### src/rtl/bin2bcd_seq_if.sv
// Handshake/data bundle between a binary source and the bin2bcd_seq converter.
interface bin2bcd_seq_if;
    logic [13:0] din;
    logic        start;
    logic        auto;
    logic [15:0] bcd;
    logic        busy;
    logic        done;
    logic        ovf;

    modport master (
        output din, start, auto,
        input  bcd, busy, done, ovf
    );

    modport slave (
        input  din, start, auto,
        output bcd, busy, done, ovf
    );
endinterface

### src/rtl/bin2bcd_seq.sv
// Sequential 14-bit binary to 4-digit packed BCD converter (double dabble, one bit per clock).
module bin2bcd_seq (
    input logic          clk,
    input logic          rst,
    bin2bcd_seq_if.slave bus
);
    typedef enum logic {IDLE, CONV} state_t;

    state_t      state;
    logic [13:0] shift;
    logic [13:0] last_din;
    logic [15:0] scratch;
    logic [3:0]  count;
    logic        ovf_pend;

    logic [15:0] bcd_q;
    logic        busy_q;
    logic        done_q;
    logic        ovf_q;

    logic [15:0] corrected;
    logic        trigger;

    always_comb begin
        corrected = scratch;
        for (int unsigned i = 0; i < 4; i++) begin
            if (scratch[i*4 +: 4] >= 4'd5)
                corrected[i*4 +: 4] = scratch[i*4 +: 4] + 4'd3;
        end
    end

    assign trigger = bus.start | (bus.auto & (bus.din != last_din));

    always_ff @(posedge clk) begin
        if (rst) begin
            state    <= IDLE;
            shift    <= '0;
            last_din <= '0;
            scratch  <= '0;
            count    <= '0;
            ovf_pend <= 1'b0;
            bcd_q    <= '0;
            busy_q   <= 1'b0;
            done_q   <= 1'b0;
            ovf_q    <= 1'b0;
        end else begin
            done_q <= 1'b0;
            unique case (state)
                IDLE: begin
                    if (trigger) begin
                        shift    <= bus.din;
                        last_din <= bus.din;
                        scratch  <= '0;
                        count    <= '0;
                        ovf_pend <= (bus.din > 14'd9999);
                        busy_q   <= 1'b1;
                        state    <= CONV;
                    end
                end
                CONV: begin
                    // Correct digits first, then shift the combined {scratch, shift} left by one.
                    {scratch, shift} <= {corrected[14:0], shift, 1'b0};
                    count            <= count + 4'd1;
                    if (count == 4'd13) begin
                        bcd_q  <= ovf_pend ? 16'h9999 : {corrected[14:0], shift[13]};
                        ovf_q  <= ovf_pend;
                        done_q <= 1'b1;
                        busy_q <= 1'b0;
                        state  <= IDLE;
                    end
                end
            endcase
        end
    end

    assign bus.bcd  = bcd_q;
    assign bus.busy = busy_q;
    assign bus.done = done_q;
    assign bus.ovf  = ovf_q;
endmodule
### src/flat_wrapper.sv
// flat-port wrapper written by rule: the top's interface ports become plain ports
module bin2bcd_seq_flat 
  (clk, rst, bus_din, bus_start, bus_auto, bus_bcd, bus_busy, bus_done, bus_ovf);
  bin2bcd_seq_if bus_i ();
  input logic clk;
  input logic rst;
  input wire logic [$bits(bus_i.din)-1:0] bus_din;
  input wire logic [$bits(bus_i.start)-1:0] bus_start;
  input wire logic [$bits(bus_i.auto)-1:0] bus_auto;
  output wire logic [$bits(bus_i.bcd)-1:0] bus_bcd;
  output wire logic [$bits(bus_i.busy)-1:0] bus_busy;
  output wire logic [$bits(bus_i.done)-1:0] bus_done;
  output wire logic [$bits(bus_i.ovf)-1:0] bus_ovf;
  assign bus_i.din = bus_din;
  assign bus_i.start = bus_start;
  assign bus_i.auto = bus_auto;
  assign bus_bcd = bus_i.bcd;
  assign bus_busy = bus_i.busy;
  assign bus_done = bus_i.done;
  assign bus_ovf = bus_i.ovf;
  bin2bcd_seq u_core (.clk(clk), .rst(rst), .bus(bus_i));
endmodule
### config.mk
export PLATFORM = asap7
export DESIGN_NAME = bin2bcd_seq_flat
export DESIGN_NICKNAME = d
export VERILOG_FILES = /design/src/rtl/bin2bcd_seq_if.sv /design/src/rtl/bin2bcd_seq.sv /design/src/flat_wrapper.sv
export SDC_FILE = /design/constraint.sdc
export NUM_CORES = 1
export LEC_CHECK = 0
export ABC_AREA = 1
export BUFFER_PORTS_ARGS = -buffer_cell BUFx3_ASAP7_75t_R
export CELL_PAD_IN_SITES_DETAIL_PLACEMENT = 1
export CELL_PAD_IN_SITES_GLOBAL_PLACEMENT = 1
export CORE_MARGIN = 2
export CORE_UTILIZATION = 48
export CORNER = TC
export DETAILED_ROUTE_END_ITERATION = 10
export HOLD_SLACK_MARGIN = 15.0
export PLACE_DENSITY_LB_ADDON = 0.1
export SYNTH_ARGS = -nofsm -noshare
export SYNTH_HDL_FRONTEND = slang
export SYNTH_SLANG_ARGS = --single-unit
### constraint.sdc
# times in ps, capacitances in fF
create_clock -name clk -period 285 [get_ports clk]
set_input_delay 0 -clock clk [delete_from_list [all_inputs] [get_ports clk]]
set_output_delay 0 -clock clk [all_outputs]
set_load 5 [all_outputs]
==> Word-level counts from Yosys, hierarchy flattened <==
Cells that the tools add are included.
{ "totals": {"inputBits": 18, "n_memories": 0, "mem_bits_ro": 0, "ram_bits": 0, "latch_bits": 0, "regBits": 69} }
{ "classes": {"n_div": 0, "n_mux": 18, "multipliers": 0, "n_addsub": 5, "n_shift": 0, "n_lt_le_gt_ge": 5, "eq_ne": 4, "bitwise": 3, "reduce_logical": 4} }
{ "op_table": {"columns": ["op", "count"], "rows": [
  ["2-to-1 mux 16 bit", 2],
  ["case mux 16 bit (2 select lines)", 1],
  ["case mux 14 bit (2 select lines)", 1],
  ["greater-or-equal comparator 4 x 3 -> 1 bit, second input constant", 4],
  ["2-to-1 mux 4 bit", 4],
  ["greater-than comparator 14 bit, second input constant", 1],
  ["2-to-1 mux 14 bit", 1],
  ["!= test 14 bit", 1],
  ["adder 4 x 2 -> 4 bit, second input constant", 3],
  ["case mux 4 bit (2 select lines)", 1],
  ["AND reduction 2 bit", 3],
  ["2-to-1 mux 1 bit", 5],
  ["adder 4 x 1 -> 4 bit, second input constant", 1],
  ["== test 4 bit, second input constant", 1],
  ["case mux 1 bit (2 select lines)", 2],
  ["adder 3 x 2 -> 3 bit, second input constant", 1],
  ["2-to-1 mux 3 bit", 1],
  ["!= test 2 x 1 -> 1 bit, second input constant", 1],
  ["!= test 2 bit, second input constant", 1],
  ["OR reduction 2 bit", 1],
  ["AND 1 bit", 1],
  ["inverter 1 bit", 1],
  ["OR 1 bit", 1]
]} }

==> Depth between registers and ports, before layout <==
Gate-level depths: netlist (run 1).
{ "depth": {"depth_word": 5, "ltp_mapped": 9, "ltp_nobuf": 8} }

==> Least setup slack after synthesis (run 1) <==
Ideal clock, no wire load.
{ "synth_timing": {"kind": "flip-flop to flip-flop", "from": "register u_core.last_din[0]", "to": "register u_core.count[1]", "synth_period_minus_slack_ps": 268.9, "arrival_time_ps": 249.8, "setup_ps": 19.1, "stages_incl_launch_ff": 9, "t_required_ps": 265.9, "path_slack_ps": 16.1, "cell_sequence": "DFFHQNx1 > XNOR2x1 > NOR2x1 > NAND2x1 > NOR2x1 > AOI21x1 > OAI21x1 > BUFx4f > AND3x4"} }
{ "synth_via": {"elab_chain_len": 4} }
{ "synth_lines": {"columns": ["element", "line", "text"], "rows": [
  ["start: declaration", "bin2bcd_seq.sv:11", "logic [13:0] last_din;"],
  ["start signal: assignment", "bin2bcd_seq.sv:52", "last_din <= bus.din;"],
  ["!= test 14 bit", "bin2bcd_seq.sv:32", "assign trigger = bus.start | (bus.auto & (bus.din != last_din));"],
  ["AND 1 bit", "bin2bcd_seq.sv:32", null],
  ["OR 1 bit", "bin2bcd_seq.sv:32", null],
  ["!= test 2 x 1 -> 1 bit (no line)", null, null],
  ["end signal: assignment", "bin2bcd_seq.sv:63", "count <= count + 4'd1;"],
  ["end: declaration", "bin2bcd_seq.sv:13", "logic [3:0] count;"]
]} }
Every way passes these cells.
A chain may end at the register's enable or synchronous reset.

==> Worst setup path in the final report (run 1) <==
{ "layout_timing": {"from": "register u_core.last_din[12]", "to": "register u_core.last_din[3]"} }
{ "layout_via": {"elab_chain_len": 4} }
{ "layout_lines": {"columns": ["element", "line"], "rows": [
  ["!= test 14 bit", "bin2bcd_seq.sv:32"],
  ["AND 1 bit", "bin2bcd_seq.sv:32"],
  ["OR 1 bit", "bin2bcd_seq.sv:32"],
  ["AND reduction 2 bit (no line)", null]
]} }
Every way passes these cells.

==> results of run 1 <==
==> critical path, delay by kind of cell (launching register included) <==
| kind | cells | cell delay, ps |
|---|---|---|
| XOR/XNOR | 1 | 34 |
| AND/OR/NAND/NOR | 4 | 57 |
| buffers and inverters | 3 | 64 |
| AO/OA/AOI/OAI | 3 | 46 |
| flip-flops | 1 | 60 |
==> worst max path at each step <==
stage,startpoint,to,slack (ps),cells past startpoint
detailed placement,u_core.last_din[0],u_core.shift[11],18,9
finish,u_core.last_din[12],u_core.last_din[3],7,11
CTS,u_core.last_din[13],u_core.last_din[8],3,10
global placement,u_core.last_din[0],u_core.shift[12],21,9
global route,u_core.last_din[2],u_core.shift[9],-4,10
floorplan,u_core.last_din[0],u_core.count[1],16,8
==> cells by family after synthesis <==
| group | synth area share |
|---|---|
| flip-flops | 0.3441 |
| AO/OA/AOI/OAI | 0.2172 |
| buffers and inverters | 0.09127 |
| AND/OR/NAND/NOR | 0.2686 |
| XOR/XNOR | 0.07880 |
==> area by class of cell <==
type	instances	area, µm²
tap	80	2.333
inverter	76	3.339
multi-input combinational	288	33.01
clock inverter	1	0.07290
fill	901	46.70
sequential	69	20.14
clock buffer	15	2.027
timing repair buffer	128	10.77
==> through the flow <==
stage	setup slack (ps)	utilization	setup TNS (ps)	total power, µW
5_1_grt	-3.996	0.6055	-16.44	692.9
2_1_floorplan	16.09	-	0	402.6
3_3_place_gp	20.93	0.5372	0	421.4
3_5_place_dp	18.43	0.5372	0	422.6
4_1_cts	2.564	0.5968	0	670.0
6_report	6.534	0.6055	0	673.9
==> report_power, final <==
| group | total, µW | switching [µW] | internal (µW) | leakage, µW |
|---|---|---|---|---|
| Combinational | 129 | 73.3 | 56.0 | 0.0453 |
| Sequential | 304 | 7.65 | 296 | 0.0153 |
| Clock | 241 | 105 | 135 | 0.00275 |
| Total | 674 | 186 | 488 | 0.0634 |
==> synth_stat cells <==
library cell	n
NAND2x1_ASAP7_75t_R	67
AO21x1_ASAP7_75t_R	21
OA21x2_ASAP7_75t_R	5
OA211x2_ASAP7_75t_R	8
DFFHQNx1_ASAP7_75t_R	69
AOI21x1_ASAP7_75t_R	53
AOI221x1_ASAP7_75t_R	1
NAND2x2_ASAP7_75t_R	2
AND2x2_ASAP7_75t_R	8
NOR2x1_ASAP7_75t_R	29
AO32x1_ASAP7_75t_R	8
NOR3x2_ASAP7_75t_R	1
AND3x4_ASAP7_75t_R	2
XOR2x2_ASAP7_75t_R	20
AND3x1_ASAP7_75t_R	3
INVx1_ASAP7_75t_R	76
BUFx4f_ASAP7_75t_R	1
BUFx2_ASAP7_75t_R	18
BUFx6f_ASAP7_75t_R	1
BUFx3_ASAP7_75t_R	5
OAI21x1_ASAP7_75t_R	18
NAND3x1_ASAP7_75t_R	32
OR4x1_ASAP7_75t_R	1
OR5x1_ASAP7_75t_R	1
XNOR2x1_ASAP7_75t_R	8
==> flip-flops by register name, indices dropped and copies added, names as in the netlist, 4 cells and up <==
signal,cells
u_core.scratch,16
u_core.count,4
u_core.last_din,14
u_core.bus.bcd,16
u_core.shift,14
==> routing by layer <==
| metal | vias up | track usage |
|---|---|---|
| M2 | 2219 | 0.1379 |
| M3 | 151 | 0.1447 |
| M6 | 0 | 0 |
| M7 | - | 0 |
| M4 | 28 | 0.01982 |
| M1 | 1674 | - |
| M5 | 0 | 0.02044 |
==> what timing repair did <==
item | in CTS | in global routing
hold buffers | 68 | 0
resized for setup | 0 | 6
endpoints found under the setup margin | 0 | 14
setup buffers | 0 | 11
hold endpoints to repair | 50 | 0
==> summary.md, run 1 <==
• 1 — Synth warnings
• 3 — H-tree level count
• 1.871 µm — mean routed wirelength per cell
• 6 — number of cells on the worst hold path
• 40 — largest net degree at the start of global routing
• 7 ps — reg2reg setup slack
• 40 — placement row count
• 1989 µm — global-route wire length before repair
• 2 — clock tree buffer depth
• 458 — cell count after synthesis
• 226.1 µm² — floorplan die area
• 0 — number of endpoints with negative hold slack in the final report
• register — startpoint type of the worst setup path
• 4075 — vias in the first global route
• 4 — iteration count of the initial detailed-routing pass
• 6.198 — post-detailed-route via-to-cell ratio
• 118.4 µm² — CORE AREA
• 0.6099 — Max-Slew Margin vs Limit
• 812.7 µm — Final HPWL DP
• INVx1_ASAP7_75t_R — most common cell after layout, fill and taps aside
• bus_din[0] — Hold Path Origin
• 638 µm — amount of wire on M3 after detailed routing
• reg -> reg — type of the worst setup path
• 476 — total nets after synthesis
• 0 — final setup fails
• 15.04 µm — die span in y
• u_core.last_din[12] — Worst R2R Start
• done — clock tree from TritonCTS
• XOR2x2 -> NAND2x2 -> NOR2x1 -> NAND2x1 -> OAI21x1 -> AOI21x1 -> BUFx3 -> BUFx3 -> NAND2x1 -> BUFx2 -> AOI21x1 — critical path, cell by cell
• 4 — Max Fanout on Critical Path
• 4.461 ps — Worst Clk Skew
• 63.60 µm² — placement-stage cell area
• 0 — max-cap viol count
• 15.04 µm — die boundary width
• 0.9771 — final worst-path cycle share
• BUFx4_ASAP7_75t_R — root buffer cell
• 590 — Final nets
• finished, final reports clean — run status
• 0 — diodes inserted
• 25 — Synth cell types
• 36 — number of buffer cells added on primary ports
• 25 ps — post-CTS clock slew at the launch and capture registers of the worst setup and hold paths
• INVx1_ASAP7_75t_R (75), DFFHQNx1_ASAP7_75t_R (68), NAND2x1_ASAP7_75t_R (67), BUFx2_ASAP7_75t_R (67), BUFx3_ASAP7_75t_R (54) — commonest cells after routing, fill and taps aside
• 16.55 ps — worst hold slack
• u_core.shift[0] — endpoint of the worst hold path
• 468 µm — sum of routed wire segments on M2
• DFFHQNx1_ASAP7_75t_R — critical-path cell with the highest stage delay
• 327 ps — data arrival time of the critical path
• 60 ps — delay of the slowest cell on the worst path
• 3.591 GHz — maximum frequency from static timing analysis
• 58.47 µm² — Post-Syn Area
• 0.3441 — share of the yosys chip area belonging to registers
• 0.06337 µW — Leakage Power
• 0 — max-slew violation count
• 54 — DRC violation total after the first TritonRoute iteration
• 22.62% — synth-to-layout area growth
• 0.1277 µm² — mean area per synthesized cell
• 0.4938 — Initial Utilization
• 69 — post-synthesis register bit count
• 0.06689 — global-route usage over all layers
• register — Critical Path End Type
• true — unrepaired setup endpoints after global routing
• 0.3441 — area fraction of the dominant cell type after synthesis
• 333 ps — Required @ worst endpoint
• 37 — io pins
• 4072 — Via Count
• 1229 µm — aggregate routed wire length
• 657 — number of cells in the finished layout apart from fillers
• DFFHQNx1_ASAP7_75t_R (34%), AOI21x1_ASAP7_75t_R (11%), NAND2x1_ASAP7_75t_R (10%), NAND3x1_ASAP7_75t_R (8.8%), INVx1_ASAP7_75t_R (5.7%) — cell types with the largest area share after synthesis
• 92 µm — Detail Route M4 WL
• 278.5 ps — Period minus WS final
• 0 — total congestion overflow
• 11 — FF-to-FF path depth
• in -> reg — classification of the worst-slack hold path
• 71.69 µm² — Final Cell Area
• 124.8 ps — transition at the pin with the smallest max-transition slack
• 69 — Sinks on Clock Net
• M5 — top routing layer in use
• 9401 mW/mm² — total power density per cell area
• 0 — remaining antenna violation count
• 4698 µV — Worst VDD drop
• 0.5212 — GP Congestion
• 565 — DP Cell Count
• 0.3328 — share of layout cells above drive strength 1
• 9 — TritonCTS buffer count
• DFFHQNx1_ASAP7_75t_R — cell taking the most area after synthesis
• 0 — drt drc
• u_core.last_din[3] — capture point of the worst reg-to-reg path
• 63 ps — Worst-Skew Late Latency
No activity file was read; power rests on OpenSTA's default activity.
==> inputs of run 2 (changes only) <==
Settings changed: ABC_AREA 1 to 0.
==> run 2 against run 1 <==
Against the previous run: the run now ends with setup timing unresolved; register-to-register slack got worse by 16 ps; clock skew is 3.6 ps higher; sequential power barely moved; clock-buffer cell count fell by 1; first-iteration DRC count increased by 56%; synthesized cell count decreased by 15%; combinational power decreased by 8%; sequential cell count is the same; worst setup slack lost 16 ps; final cell count decreased by 9.9%; utilization grew 1.5 points; synthesized area is 9.1% lower; highest routed layer unchanged.
==> summary.md, run 2 <==
• 0.5867 — Max-Slew Margin vs Limit, -0.02318
• 210.9 µm² — floorplan die area, -6.7%
• 69 — Sinks on Clock Net, unchanged
• register — Critical Path End Type
• 9777 mW/mm² — total power density per cell area, +4.0%
• 132.2 ps — transition at the pin with the smallest max-transition slack, +7.418 ps
• 59.40 µm² — placement-stage cell area, -6.6%
• 128 µm — Detail Route M4 WL, +39%
• 0.3786 — area fraction of the dominant cell type after synthesis, +0.03446
• 7.235 — post-detailed-route via-to-cell ratio, +17%
• BUFx2_ASAP7_75t_R — root buffer cell
• setup timing — violations in the final reports
• 9 — TritonCTS buffer count, unchanged
• 0.3786 — share of the yosys chip area belonging to registers, +0.03446
• 0 — max-slew violation count, unchanged
• true — unrepaired setup endpoints after global routing
• M5 — top routing layer in use
• 36 — number of buffer cells added on primary ports, unchanged
• 407 — total nets after synthesis, -14%
• 1 — Synth warnings, unchanged
• 2.566 µm — mean routed wirelength per cell, +37%
• 5 — number of cells on the worst hold path, -1
• 530 — Final nets, -10%
• 0.4709 — share of layout cells above drive strength 1, +0.1382
• 347 ps — data arrival time of the critical path, +20 ps
• in -> reg — classification of the worst-slack hold path
• 0.06176 µW — Leakage Power, -2.5%
• complete, but fails checks — run status
• 818 µm — amount of wire on M3 after detailed routing, +28%
• 69 — post-synthesis register bit count, unchanged
• 67 ps — delay of the slowest cell on the worst path, +7 ps
• 29.20 µm² — total area of multi-input combinational cells, -12%
• 0 — max-cap viol count, unchanged
• 24.80% — synth-to-layout area growth
• 41 ps — post-CTS clock slew at the launch and capture registers of the worst setup and hold paths, +17 ps
• BUFx2_ASAP7_75t_R (70), BUFx3_ASAP7_75t_R (68), DFFHQNx1_ASAP7_75t_R (68), INVx1_ASAP7_75t_R (46), AO21x1_ASAP7_75t_R (28) — commonest cells after routing, fill and taps aside
• 66.32 µm² — Final Cell Area, -7.5%
• 4025 — vias in the first global route, -1.2%
• 2 — clock tree buffer depth, unchanged
• 3315 µV — Worst VDD drop, -29%
• DFFHQNx1_ASAP7_75t_R (38%), AO21x1_ASAP7_75t_R (4.6%), AOI21x1_ASAP7_75t_R (4.2%), OA211x2_ASAP7_75t_R (4.0%), INVx1_ASAP7_75t_R (3.8%) — cell types with the largest area share after synthesis
• 3.392 GHz — maximum frequency from static timing analysis, -5.5%
• 16.92 ps — worst hold slack, +0.3699 ps
• 7 — Max Fanout on Critical Path, +3
• 0 — drt drc, unchanged
• 20.14 µm² — sequential cell area in the final layout, unchanged
• BUFx2_ASAP7_75t_R — most common cell after layout, fill and taps aside
• -9.801 ps — smallest setup slack after layout, -16.33 ps
• 294.8 ps — Period minus WS final, +16.33 ps
• 53.14 µm² — Post-Syn Area, -9.1%
• DFFHQNx1_ASAP7_75t_R — most frequently used flop master after synthesis
• 14.52 µm — die boundary width, -3.4%
• 6 — FF-to-FF path depth, -5
• 8.093 ps — Worst Clk Skew, +3.632 ps
• 0 — remaining antenna violation count, unchanged
• register — startpoint type of the worst setup path
• 779 — final-layout fill cell count, -14%
• 817.8 µm — Final HPWL DP, +0.63%
• 6 — cell count along the critical path, -5
• DFFHQNx1_ASAP7_75t_R — cell taking the most area after synthesis
• DFFHQNx1_ASAP7_75t_R — critical-path cell with the highest stage delay
• -10 ps — reg2reg setup slack, -16 ps
• 1 — critical path buffer and inverter count, -2
• done — clock tree from TritonCTS
• 38 — Synth cell types, +52%
• 29 — largest net degree at the start of global routing, -28%
• 38 — placement row count, -5.0%
• 0.08298 — global-route usage over all layers, +0.01609
• reg -> reg — type of the worst setup path
• 1519 µm — aggregate routed wire length, +24%
• DFFHQNx1_ASAP7_75t_R — count leader, synth
• BUFx3 -> XOR2x2 -> AND5x1 -> AND4x1 -> OA211x2 -> AO221x1 — critical path, cell by cell
• 14.52 µm — die span in y, -3.4%
• 0 — number of endpoints with negative hold slack in the final report, unchanged
• 4283 — Via Count, +5.2%
• 45 — final setup fails, +45
• 389 — cell count after synthesis, -15%
• 2195 µm — global-route wire length before repair, +10%
• DFFHQNx1_ASAP7_75t_R (69), INVx1_ASAP7_75t_R (46), AO21x1_ASAP7_75t_R (28) — top cells by count, synth
• 1.034 — final worst-path cycle share, +0.05731
• 505 µm — sum of routed wire segments on M2, +7.9%
• 3 — H-tree level count, unchanged
• 84 — DRC violation total after the first TritonRoute iteration, +56%
• 0.4970 — Initial Utilization, +0.003156
• 0.5354 — GP Congestion, +2.7%
• 337 ps — Required @ worst endpoint, +4 ps
• 37 — io pins, unchanged
• 106.9 µm² — CORE AREA, -9.7%
• 0.1366 µm² — mean area per synthesized cell, +7.0%
• 4 — iteration count of the initial detailed-routing pass, unchanged
• 68 ps — Worst-Skew Late Latency, +4 ps
• 0 — diodes inserted, unchanged
• 0 — fraction of registers with async set or reset after synthesis, unchanged
• simple AND/OR/NAND/NOR gates — family with the most delay on the worst path
• 0 — total congestion overflow, unchanged
## run 2: cell types whose count changed in the layout (fill, tap and decap cells not counted), sizes merged, moves of 9 or more
cell   delta
NAND2    -52
AOI21    -34
INV      -30
NAND3    -28
OR2      +21
AO221    +13
NOR2     -11
OA211    +11
AND4     +10
OAI22    +10
OA21      +9
XOR2      -9
## run 2: stage by stage
step	TNS, ps	power, µW	setup slack (ps)	utilization	std cells
finish	-230.9	648.5	-9.801	0.6203	592
detailed placement	-90.91	413.5	-9.901	0.5555	511
global route	-382.1	659.6	-13.54	0.6203	592
CTS	-150.2	635.7	-8.369	0.6136	584
global placement	-28.33	412.7	-7.092	0.5555	511
floorplan	-42.60	387.1	-11.38	-	389
## run 2: area by class of cell
type	count	share of cell area
sequential	69	0.3036
timing repair buffer	132	0.1644
clock buffer	14	0.02682
clock inverter	1	0.001099
inverter	46	0.03034
multi-input combinational	254	0.4403
tap	76	0.03341
## run 2: worst paths after layout
| check | start | to |
|---|---|---|
| setup / recovery | u_core.last_din[12] | u_core.shift[10] |
| hold / removal | rst | u_core.scratch[10] |
| setup reg to reg | u_core.last_din[12] | u_core.shift[10] |
| hold reg to reg | u_core.bus.bcd[13] | u_core.bus.bcd[13] |
## run 2: routing by layer
metal | vias to the layer above | global-route usage
M1 | 1607 | -
M2 | 2364 | 0.1534
M3 | 257 | 0.1856
M4 | 55 | 0.02882
M5 | 0 | 0.03291
M6 | 0 | 0
M7 | - | 0
## run 2: where the power goes
part           switching [µW]  internal [µW]
clock                     108            115
sequential               10.1            297
combinational            57.0           61.5
total                     175            474
## run 2: worst min-delay path, cell delays in order
cell	delay, ps
BUFx2_ASAP7_75t_R	13
BUFx2_ASAP7_75t_R	16
BUFx3_ASAP7_75t_R	16
BUFx3_ASAP7_75t_R	40
AOI21x1_ASAP7_75t_R	17
## run 2: kinds of logic (layout without fill, tap and decap cells)
family / Yosys count / count (layout) / share of synthesized area
simple gates: 98 / 99 / 0.1786
buf+inv: 68 / 193 / 0.07709
xor+xnor: 25 / 25 / 0.07599
compound gates: 129 / 130 / 0.2897
flops: 69 / 69 / 0.3786
## run 2: timing repair
item	in CTS	in global routing
gates cloned	2	0
endpoints found under the hold margin	60	5
setup endpoints to repair	47	50
setup buffers	0	4
hold buffers	56	4
resized for setup	2	2
pin swaps	13	13
